==> src/rtl/pipelined_barrel_shifter.sv <==
// -----------------------------------------------------------------------------
// pipelined_barrel_shifter
//
// LAT-stage (LAT = log2(WIDTH)) barrel shifter with valid/ready handshakes on
// both sides. Stage s applies a shift of 2^s when shamt bit s is set, so a
// result leaves LAT cycles after its operand was accepted, plus any stall.
// The whole pipeline advances together, so bubbles are kept, never squeezed.
//
// Ports:
//   clk_i    - clock, rising edge
//   rst_ni   - asynchronous active-low reset, clears every stage
//   valid_i  - input transaction offered
//   ready_o  - block can accept an input this cycle (= pipeline advance)
//   data_i   - operand, WIDTH bits
//   shamt_i  - shift amount, LAT bits
//   dir_i    - 0 = right, 1 = left
//   mode_i   - 00 rotate, 01 logical, 10 arithmetic, 11 bit-reverse
//   valid_o  - result presented
//   ready_i  - downstream accepts the result
//   data_o   - result, WIDTH bits
//   zero_o   - result is valid and all zeros
// -----------------------------------------------------------------------------
module pipelined_barrel_shifter #(
    parameter int WIDTH = 8
) (
    input  logic                       clk_i,
    input  logic                       rst_ni,
    input  logic                       valid_i,
    output logic                       ready_o,
    input  logic [WIDTH-1:0]           data_i,
    input  logic [$clog2(WIDTH)-1:0]   shamt_i,
    input  logic                       dir_i,
    input  logic [1:0]                 mode_i,
    output logic                       valid_o,
    input  logic                       ready_i,
    output logic [WIDTH-1:0]           data_o,
    output logic                       zero_o
);

    localparam int LAT = $clog2(WIDTH);

    typedef enum logic [1:0] {
        MODE_ROT = 2'b00,
        MODE_LSH = 2'b01,
        MODE_ASH = 2'b10,
        MODE_REV = 2'b11
    } mode_e;

    // Control carried alongside each data word. sign is the MSB of the
    // original operand, so arithmetic right fills stay correct even after
    // earlier stages have already shifted the word.
    typedef struct packed {
        logic [LAT-1:0] shamt;
        logic           dir;
        mode_e          mode;
        logic           sign;
    } ctl_t;

    // One stage's fixed shift by k bit positions.
    function automatic logic [WIDTH-1:0] shift_stage(
        input logic [WIDTH-1:0] d,
        input int               k,
        input logic             dir,
        input mode_e            mode,
        input logic             sign
    );
        logic [WIDTH-1:0] r;
        logic [LAT-1:0]   idx;
        logic             vacated;
        r = '0;
        for (int i = 0; i < WIDTH; i++) begin
            if (dir) begin
                idx     = LAT'((i - k + WIDTH) % WIDTH);
                vacated = (i < k);
            end else begin
                idx     = LAT'((i + k) % WIDTH);
                vacated = (i + k >= WIDTH);
            end
            if (!vacated || mode == MODE_ROT) begin
                r[i] = d[idx];
            end else if (mode == MODE_ASH && !dir) begin
                r[i] = sign;
            end else begin
                r[i] = 1'b0;
            end
        end
        return r;
    endfunction

    function automatic logic [WIDTH-1:0] bit_reverse(input logic [WIDTH-1:0] d);
        logic [WIDTH-1:0] r;
        for (int i = 0; i < WIDTH; i++) begin
            r[i] = d[WIDTH-1-i];
        end
        return r;
    endfunction

    // Stage registers. Control is only needed by stages that feed another.
    logic             vld_q [LAT];
    logic [WIDTH-1:0] dat_q [LAT];
    ctl_t             ctl_q [LAT-1];

    // Per-stage inputs and the shifted word each stage will capture.
    logic             in_vld [LAT];
    logic [WIDTH-1:0] in_dat [LAT];
    ctl_t             in_ctl [LAT];
    logic [WIDTH-1:0] nxt_dat[LAT];

    logic adv;

    assign valid_o = vld_q[LAT-1];
    assign data_o  = dat_q[LAT-1];
    assign zero_o  = vld_q[LAT-1] && (dat_q[LAT-1] == '0);
    assign adv     = !valid_o || ready_i;
    assign ready_o = adv;

    always_comb begin
        // Bit reversal is done entirely as stage 0 loads; later stages pass
        // reverse-mode words through so the latency is still LAT.
        in_vld[0] = valid_i;
        in_dat[0] = (mode_e'(mode_i) == MODE_REV) ? bit_reverse(data_i) : data_i;
        in_ctl[0] = '{shamt: shamt_i, dir: dir_i, mode: mode_e'(mode_i),
                      sign: data_i[WIDTH-1]};
        for (int s = 1; s < LAT; s++) begin
            in_vld[s] = vld_q[s-1];
            in_dat[s] = dat_q[s-1];
            in_ctl[s] = ctl_q[s-1];
        end
        for (int s = 0; s < LAT; s++) begin
            if (in_ctl[s].shamt[s] && in_ctl[s].mode != MODE_REV) begin
                nxt_dat[s] = shift_stage(in_dat[s], 1 << s, in_ctl[s].dir,
                                         in_ctl[s].mode, in_ctl[s].sign);
            end else begin
                nxt_dat[s] = in_dat[s];
            end
        end
    end

    // NOTE: sequential state uses non-blocking assignments so every stage
    // samples its predecessor's value from before this edge.
    always_ff @(posedge clk_i or negedge rst_ni) begin
        if (!rst_ni) begin
            // NOTE: the data words are reset too, not just the valid bits,
            // because data_o must read zero while reset is held.
            for (int s = 0; s < LAT; s++) begin
                vld_q[s] <= 1'b0;
                dat_q[s] <= '0;
            end
            for (int s = 0; s < LAT - 1; s++) begin
                ctl_q[s] <= '0;
            end
        end else if (adv) begin
            for (int s = 0; s < LAT; s++) begin
                vld_q[s] <= in_vld[s];
                // Words only move with a valid transaction, so data_o keeps
                // its last value while bubbles pass through.
                if (in_vld[s]) begin
                    dat_q[s] <= nxt_dat[s];
                end
            end
            for (int s = 0; s < LAT - 1; s++) begin
                if (in_vld[s]) begin
                    ctl_q[s] <= in_ctl[s];
                end
            end
        end
    end

endmodule

==> config.mk <==
export PLATFORM = asap7
export DESIGN_NAME = pipelined_barrel_shifter
export DESIGN_NICKNAME = d
export VERILOG_FILES = /design/src/rtl/pipelined_barrel_shifter.sv
export SDC_FILE = /design/constraint.sdc
export NUM_CORES = 1
export LEC_CHECK = 0
export BUFFER_PORTS_ARGS = -buffer_cell BUFx2_ASAP7_75t_R
export CAP_MARGIN = 5
export CORE_ASPECT_RATIO = 0.7
export CORE_MARGIN = 1.5
export CORE_UTILIZATION = 40
export CORNER = BC
export DETAILED_ROUTE_END_ITERATION = 10
export GPL_ROUTABILITY_DRIVEN = 0
export PLACE_DENSITY = 0.67
export SLEW_MARGIN = 20
export SYNTH_ARGS = -nofsm -noshare
export SYNTH_HDL_FRONTEND = slang
export SYNTH_SLANG_ARGS = --single-unit
==> constraint.sdc <==
# times in ps, capacitances in fF
create_clock -name clk_i -period 409 [get_ports clk_i]
set_clock_uncertainty 10 [all_clocks]
set_input_delay 61.35 -clock clk_i [delete_from_list [all_inputs] [get_ports clk_i]]
set_output_delay 61.35 -clock clk_i [all_outputs]
set_load 3 [all_outputs]
; After elaboration in Yosys (flattened, before gate mapping)
; Index checks and enable logic that the tools add are counted.
; W data, S select, Z words.
[totals]
register_bits = 41
output_inout_bits = 11
elab_cells = 213
in_bits = 18
[classes]
eq_ne = 7
n_reduce_logical = 35
n_mux = 133
magnitude_cmp = 24
[ops]
columns = op, n
row1 = $mux W3, 36
row2 = $lt A3 B4 Y1 const B, 24
row3 = $bmux W1 S3, 24
row4 = $mux W1, 65
row5 = $mux W8, 4
row6 = $logic_not A1 Y1, 12
row7 = $logic_or A1 B1 Y1, 9
row8 = $eq A2 B2 Y1 const B, 4
row9 = $logic_not A8 Y1, 1
row10 = $mux W2, 4
row11 = $logic_and A1 B1 Y1, 7
row12 = $logic_not A2 Y1, 3
row13 = $ne A2 B2 Y1 const B, 3
row14 = $reduce_and A2 Y1, 3

; Logic depth before layout (Yosys ltp)
; Gate-level depths: netlist (run 1).
[depth]
depth_word = 7
ltp_mapped = 6
ltp_nobuf = 5

; Worst setup path after synthesis (run 1)
; No wires, ideal clock.
[synth_timing]
kind = reg-to-output
start = register dat_q, in the netlist data_o[4]
end = output port zero_o
slack_ps = 223.2
required_time_ps = 337.6
t_arrival_ps = 114.4
n_path_buf = 0
stages_incl_launch_ff = 4
cell_sequence = DFFASRHQNx1 AND4x1 AND3x1 AND4x1
[synth_between]
elab_chain_len = 2
[synth_lines]
columns = element, line_no
row1 = start: declaration, 100  ; logic [WIDTH-1:0] dat_q [LAT];
row2 = start signal: indexed assignment, 158  ; dat_q[s] <= nxt_dat[s];
row3 = $logic_not A8 Y1, 113  ; assign zero_o = vld_q[LAT-1] && (dat_q[LAT-1] == '0);
row4 = $logic_and A1 B1 Y1, 113
row5 = end: declaration, 37  ; output logic zero_o
; No other way between the ends.

; Final worst setup path (run 1)
; Same ends and word-level chain as after synthesis.

==> results of run 1 <==
## power by group through the flow
stage,registers (mW),clock network (mW),logic [mW]
4_1_cts,0.295,0.107,0.309
3_3_place_gp,0.299,0,0.306
6_report,0.295,0.106,0.308
2_1_floorplan,0.285,0,0.287
3_5_place_dp,0.299,0,0.308
5_1_grt,0.300,0.111,0.323
## state kept, by name, indices dropped and copies added, names as in the netlist
name     count
data_o       8
valid_o      1
in_vld       2
dat_q       16
ctl_q       11
## cell usage in the layout (no fill, tap or decap), types with 2 or more instances in the layout
| cell | instances |
|---|---|
| OA21x2 | 15 |
| BUFx4 | 5 |
| NOR2x1 | 9 |
| AOI21x1 | 9 |
| DFFASRHQNx1 | 38 |
| NAND2x1 | 14 |
| AO32x1 | 5 |
| BUFx2 | 29 |
| OAI21x1 | 5 |
| OR2x2 | 4 |
| OR4x1 | 2 |
| AND3x1 | 8 |
| AND2x2 | 14 |
| AND4x1 | 6 |
| INVx1 | 19 |
| OA211x2 | 10 |
| OR3x1 | 8 |
| AO221x1 | 3 |
| OAI22x1 | 11 |
| AOI22x1 | 2 |
| AO21x1 | 31 |
| TIEHIx1 | 38 |
| OR2x4 | 2 |
## layout make-up
class | count | area, um^2 | area share [%]
inverters | 20 | 0.948 | 2.46
clock buffers | 8 | 0.991 | 2.57
well taps | 56 | 1.63 | 4.24
flip-flops and latches | 38 | 14.4 | 37.4
tie cells | 38 | 1.66 | 4.31
repair buffers | 28 | 2.04 | 5.30
multi-input cells | 164 | 16.9 | 43.7
## cells by family after synthesis
kind of cell    count (synthesis)
compound gates                 93
flops                          38
simple gates                   71
buf+inv                        39
other cells                     1
## critical path: stages, from the launching register on
cell,delay (ps)
DFFASRHQNx1,50
AND4x1,24
AND3x1,19
AND4x1,22
BUFx2,17
## cells in the mapped netlist (all sizes together)
cell	instances
OR3	9
TIEHI	1
OR2	6
AND3	8
AOI21	9
BUF	19
AO22	1
AND2	15
AO221	4
OR4	2
OAI22	11
INV	20
AO21	31
DFFASRHQN	38
OAI21	5
NAND2	15
OA21	15
AND4	6
OA211	10
AOI22	2
NOR2	10
AO32	5
## per-layer routing
| layer | GRT usage [%] | share of wire [%] | vias up | routed length, um |
|---|---|---|---|---|
| M1 | - | - | 921 | - |
| M2 | 13.7 | 42 | 1355 | 276 |
| M4 | 1.64 | 9.5 | 23 | 62 |
| M5 | 1.91 | 3.4 | 0 | 22 |
| M3 | 9.29 | 45 | 153 | 294 |
| M6 | 0 | 0 | 0 | 0 |
| M7 | 0 | 0 | - | 0 |
## stage by stage
step                hold slack (ps)  power (mW)  setup slack (ps)  cells
CTS                            21.8       0.711               162    352
global route                   21.5       0.734               157    352
detailed placement             29.7       0.607               202    344
global placement               30.1       0.605               203    344
floorplan                      27.7       0.572               223    279
finish                         22.2       0.709               163    352
## worst max-delay path by stage
| stage | depth (start not counted) | slack (ps) | end | startpoint |
|---|---|---|---|---|
| 2_1_floorplan | 3 | 223 | zero_o | data_o[4] |
| 3_3_place_gp | 5 | 203 | dat_q[10] | ready_i |
| 3_5_place_dp | 5 | 202 | dat_q[10] | ready_i |
| 4_1_cts | 4 | 162 | zero_o | data_o[5] |
| 5_1_grt | 4 | 157 | zero_o | data_o[5] |
| 6_report | 4 | 163 | zero_o | data_o[4] |
==> results_dict.tcl, run 1 <==
set metrics [dict create \
    ys_types 31 \
    die_y_um 10.7 \
    htreeDepth 2 \
    cts_buffers 5 \
    rows 28 \
    postCtsSetupBuffers 0 \
    clk_transition_reported_paths_ps 17 \
    cp_data_required_time_ps 338 \
    dpl_cell_area_um2 37.5 \
    crit_type "reg -> out" \
    clock_sinks 38 \
    grt_pass1_vias 2171 \
    yosysTopAreaCell "DFFASRHQNx1" \
    grt_use_total_pct 5.40 \
    cts_resized 0 \
    crit_path_start_kind "flop" \
    yosys.area_share.simple_pct 19.6 \
    min-delay-start "shamt_i[2]" \
    rsz0062_at_grt "false" \
    netlist.area_leader.share_pct 42.6 \
    avgViaCountPerCell 6.97 \
    synth_compound_area_share_pct 30.3 \
    hold_viol_final 0 \
    slew_viol_final 0 \
    synthTopCellsByArea "DFFASRHQNx1 (43%), AO21x1 (8.0%), OAI22x1 (4.7%), OA21x2 (4.5%), AND2x2 (3.6%)" \
    fmaxAchievable_ghz 4.06 \
    maxCapViolCount 0 \
    antenna_left 0 \
    layout-area-overhead-vs-synth_pct 14.1 \
    arrival_ps 175 \
    leakage_nw 18.2 \
    cts_hold_buf 0 \
    ir_drop_mv 6.09 \
    power.switching_mw 0.279 \
    drt-total-wl_um 655 \
    rrSetupSlack_ps 223 \
    grt_pass1_wl_um 1050 \
    fin_crit_sh_pct 60.2 \
    drc 0 \
    status "complete, no violations" \
    synthAdderAreaFrac_pct 0 \
    hp-class "in -> reg" \
    tightestPinTransition_ps 139 \
    design.portCount 29 \
    ff2ff_path_depth 4 \
    wire_per_inst_um 1.86 \
    hold_depth 2 \
    fill_cells 450 \
    finalSetupViolCount 0 \
    synth_comb_area_leader "compound AO/OA/AOI/OAI gates" \
    yosys.area_share.xor_xnor_pct 0 \
    synth-seq-cells 38 \
    path_max_fanout 3 \
    r2r-start "valid_o" \
    clockRootBuffer "BUFx4" \
    power_density_nw_per_um2 18400 \
    dp_hpwl_um 504 \
    syn_area_per_cell_um2 0.140 \
    vias 2452 \
    dieArea_um2 149 \
    n_antenna_cell 0 \
    port_buffers 28 \
    slew_headroom_pct 56.4 \
    coreArea_um2 82.9 \
    grt_overflow_total 0 \
    fin_tns_setup_ps 0 \
    hold_path_end "ctl_q[13]" \
    cts_tree "built" \
    postSynthCellCount 242 \
    worstReg2RegEnd "dat_q[11]" \
    p_seq_share_pct 41.6 \
    final_design_area_no_fill_um2 38.5 \
    insertion_delay_ps 41 \
    firstDrtPassIters 3 \
    pwr-share-clk_pct 14.9 \
    drive_above_1_share_pct 29.4 \
    swShare_pct 39.3 \
    fin_util_pct 46.5 \
    yosysWarnings 1 \
    synthesis.area_um2 33.8 \
    grt_max_degree 39 \
    p_int_mw 0.431 \
    fp.dieW_um 14.0 \
    drtIter0Drc 86 \
    yosysSeqAreaShare_pct 42.6 \
    start_util_pct 40.8 \
    layout.nets 313 \
    cts_buffer_depth 2 \
    end_kind "output port" \
    fin_crit_ps 246 \
    pwr-share-comb_pct 43.5 \
]
No activity file was read; power rests on OpenSTA's default activity.
==> inputs of run 2 (changes only) <==
Clock period 409 ps to 250 ps, I/O delays scaled along.
==> run 2 against run 1 <==
Effect of this change: power grew 64%; die area is the same; critical path depth is the same; global-route usage is essentially flat; sequential power grew 63%; utilization grew 0.11 points; highest routed layer unchanged; the run now ends with hold timing unresolved; setup slack lost 140 ps.
==> results_dict.tcl, run 2 (synthesis results as in run 1) <==
set metrics [dict create \
    drive_above_1_share_pct 29.6 \
    status "finished with violations" \
    antenna_left 0 \
    port_buffers 28 \
    wire_per_inst_um 1.81 \
    layout_common_cells "DFFASRHQNx1 (38), TIEHIx1 (38), AO21x1 (31)" \
    cts_buffers 5 \
    whs_ps -0.176 \
    layout-area-overhead-vs-synth_pct 14.3 \
    clock_sinks 38 \
    slew_headroom_pct 56.1 \
    insertion_delay_ps 42 \
    grt_pass1_wl_um 1050 \
    cts_resized 0 \
    fmaxAchievable_ghz 4.48 \
    fp.dieW_um 14.0 \
    maxCapViolCount 0 \
    end_kind "output port" \
    crit_type "reg -> out" \
    drt-total-wl_um 640 \
    start_util_pct 40.8 \
    postCtsSetupBuffers 0 \
    tightestPinTransition_ps 140 \
    r2r-start "valid_o" \
    finalSetupViolCount 0 \
    die_y_um 10.7 \
    cts_tree "built" \
    htreeDepth 2 \
    drc 0 \
    arrival_ps 176 \
    layout.nets 314 \
    grt_pass1_vias 2162 \
    dieArea_um2 149 \
    ff2ff_path_depth 4 \
    grt_overflow_total 0 \
    rows 28 \
    vias 2454 \
    drtIter0Drc 49 \
    firstDrtPassIters 4 \
    fin_crit_ps 223 \
    leakage_nw 18.3 \
    clockRootBuffer "BUFx4" \
    slew_viol_final 0 \
    rrSetupSlack_ps 64 \
    dp_hpwl_um 495 \
    hp-class "in -> async" \
    crit_path_start_kind "flop" \
    path_max_fanout 3 \
    n_antenna_cell 0 \
    fin_crit_sh_pct 89.4 \
    clk_transition_reported_paths_ps 18 \
    worstReg2RegEnd "dat_q[11]" \
    ir_drop_mv 11.0 \
    p_total_mw 1.16 \
    violations "hold timing" \
    grt_max_degree 39 \
    avgViaCountPerCell 6.95 \
    cts_hold_buf 1 \
    hold_viol_final 2 \
    power_density_nw_per_um2 30100 \
    cp_data_required_time_ps 203 \
    fin_tns_setup_ps 0 \
    largest_reg_flops 16 \
    rsz0062_at_grt "false" \
    cts_buffer_depth 2 \
    design.portCount 29 \
    coreArea_um2 82.9 \
    grt_use_total_pct 5.40 \
    largest-register "dat_q" \
]
[run 2: stage by stage]
step / setup WS (ps) / instances / hold slack (ps) / instance area, um^2 / util (%)
floorplan: 80.3 / 279 / 10.6 / 35.4 / -
global placement: 68.1 / 344 / 29.9 / 37.5 / 45.3
detailed placement: 65.6 / 344 / 30.6 / 37.5 / 45.3
CTS: 25.7 / 353 / 2.65 / 38.6 / 46.6
global route: 20.1 / 353 / 3.42 / 38.6 / 46.6
finish: 26.6 / 353 / -0.176 / 38.6 / 46.6
[run 2: report_power, final]
part           switching, mW  total [mW]  internal (mW)
clock network         0.0807       0.176         0.0952
registers              0.124       0.482          0.359
logic                  0.255       0.504          0.248
[run 2: critical path, cell delays in order (launching register included)]
cell,delay [ps]
DFFASRHQNx1,50
AND4x1,25
AND3x1,19
AND4x1,22
BUFx2,17
[run 2: worst max path at each step]
stage | depth (start not counted) | slack (ps) | endpoint | start
after floorplan | 4 | 80 | data_o[6] | ctl_q[2]
after global placement | 5 | 68 | dat_q[10] | ready_i
after detailed placement | 5 | 66 | dat_q[11] | ready_i
after CTS | 4 | 26 | zero_o | data_o[4]
after global routing | 4 | 20 | zero_o | data_o[5]
final | 4 | 27 | zero_o | data_o[4]
[run 2: cell type report]
| cell class | count | area, um^2 |
|---|---|---|
| clock buffers | 7 | 0.919 |
| flip-flops and latches | 38 | 14.4 |
| inverters | 20 | 0.948 |
| tie cells | 38 | 1.66 |
| repair buffers | 29 | 2.11 |
| well taps | 56 | 1.63 |
| fillers | 432 | 44.3 |
| clock inverters | 1 | 0.0875 |
| multi-input cells | 164 | 16.9 |
[run 2: per-layer routing]
metal / part of all wire, % / routed length [um] / track usage, % / up-vias
M1: - / - / - / 923
M2: 44 / 280 / 13.8 / 1365
M3: 44 / 282 / 9.31 / 143
M4: 8.6 / 55 / 1.51 / 23
M5: 3.3 / 21 / 1.88 / 0
M6: 0 / 0 / 0 / 0
M7: 0 / 0 / 0 / -
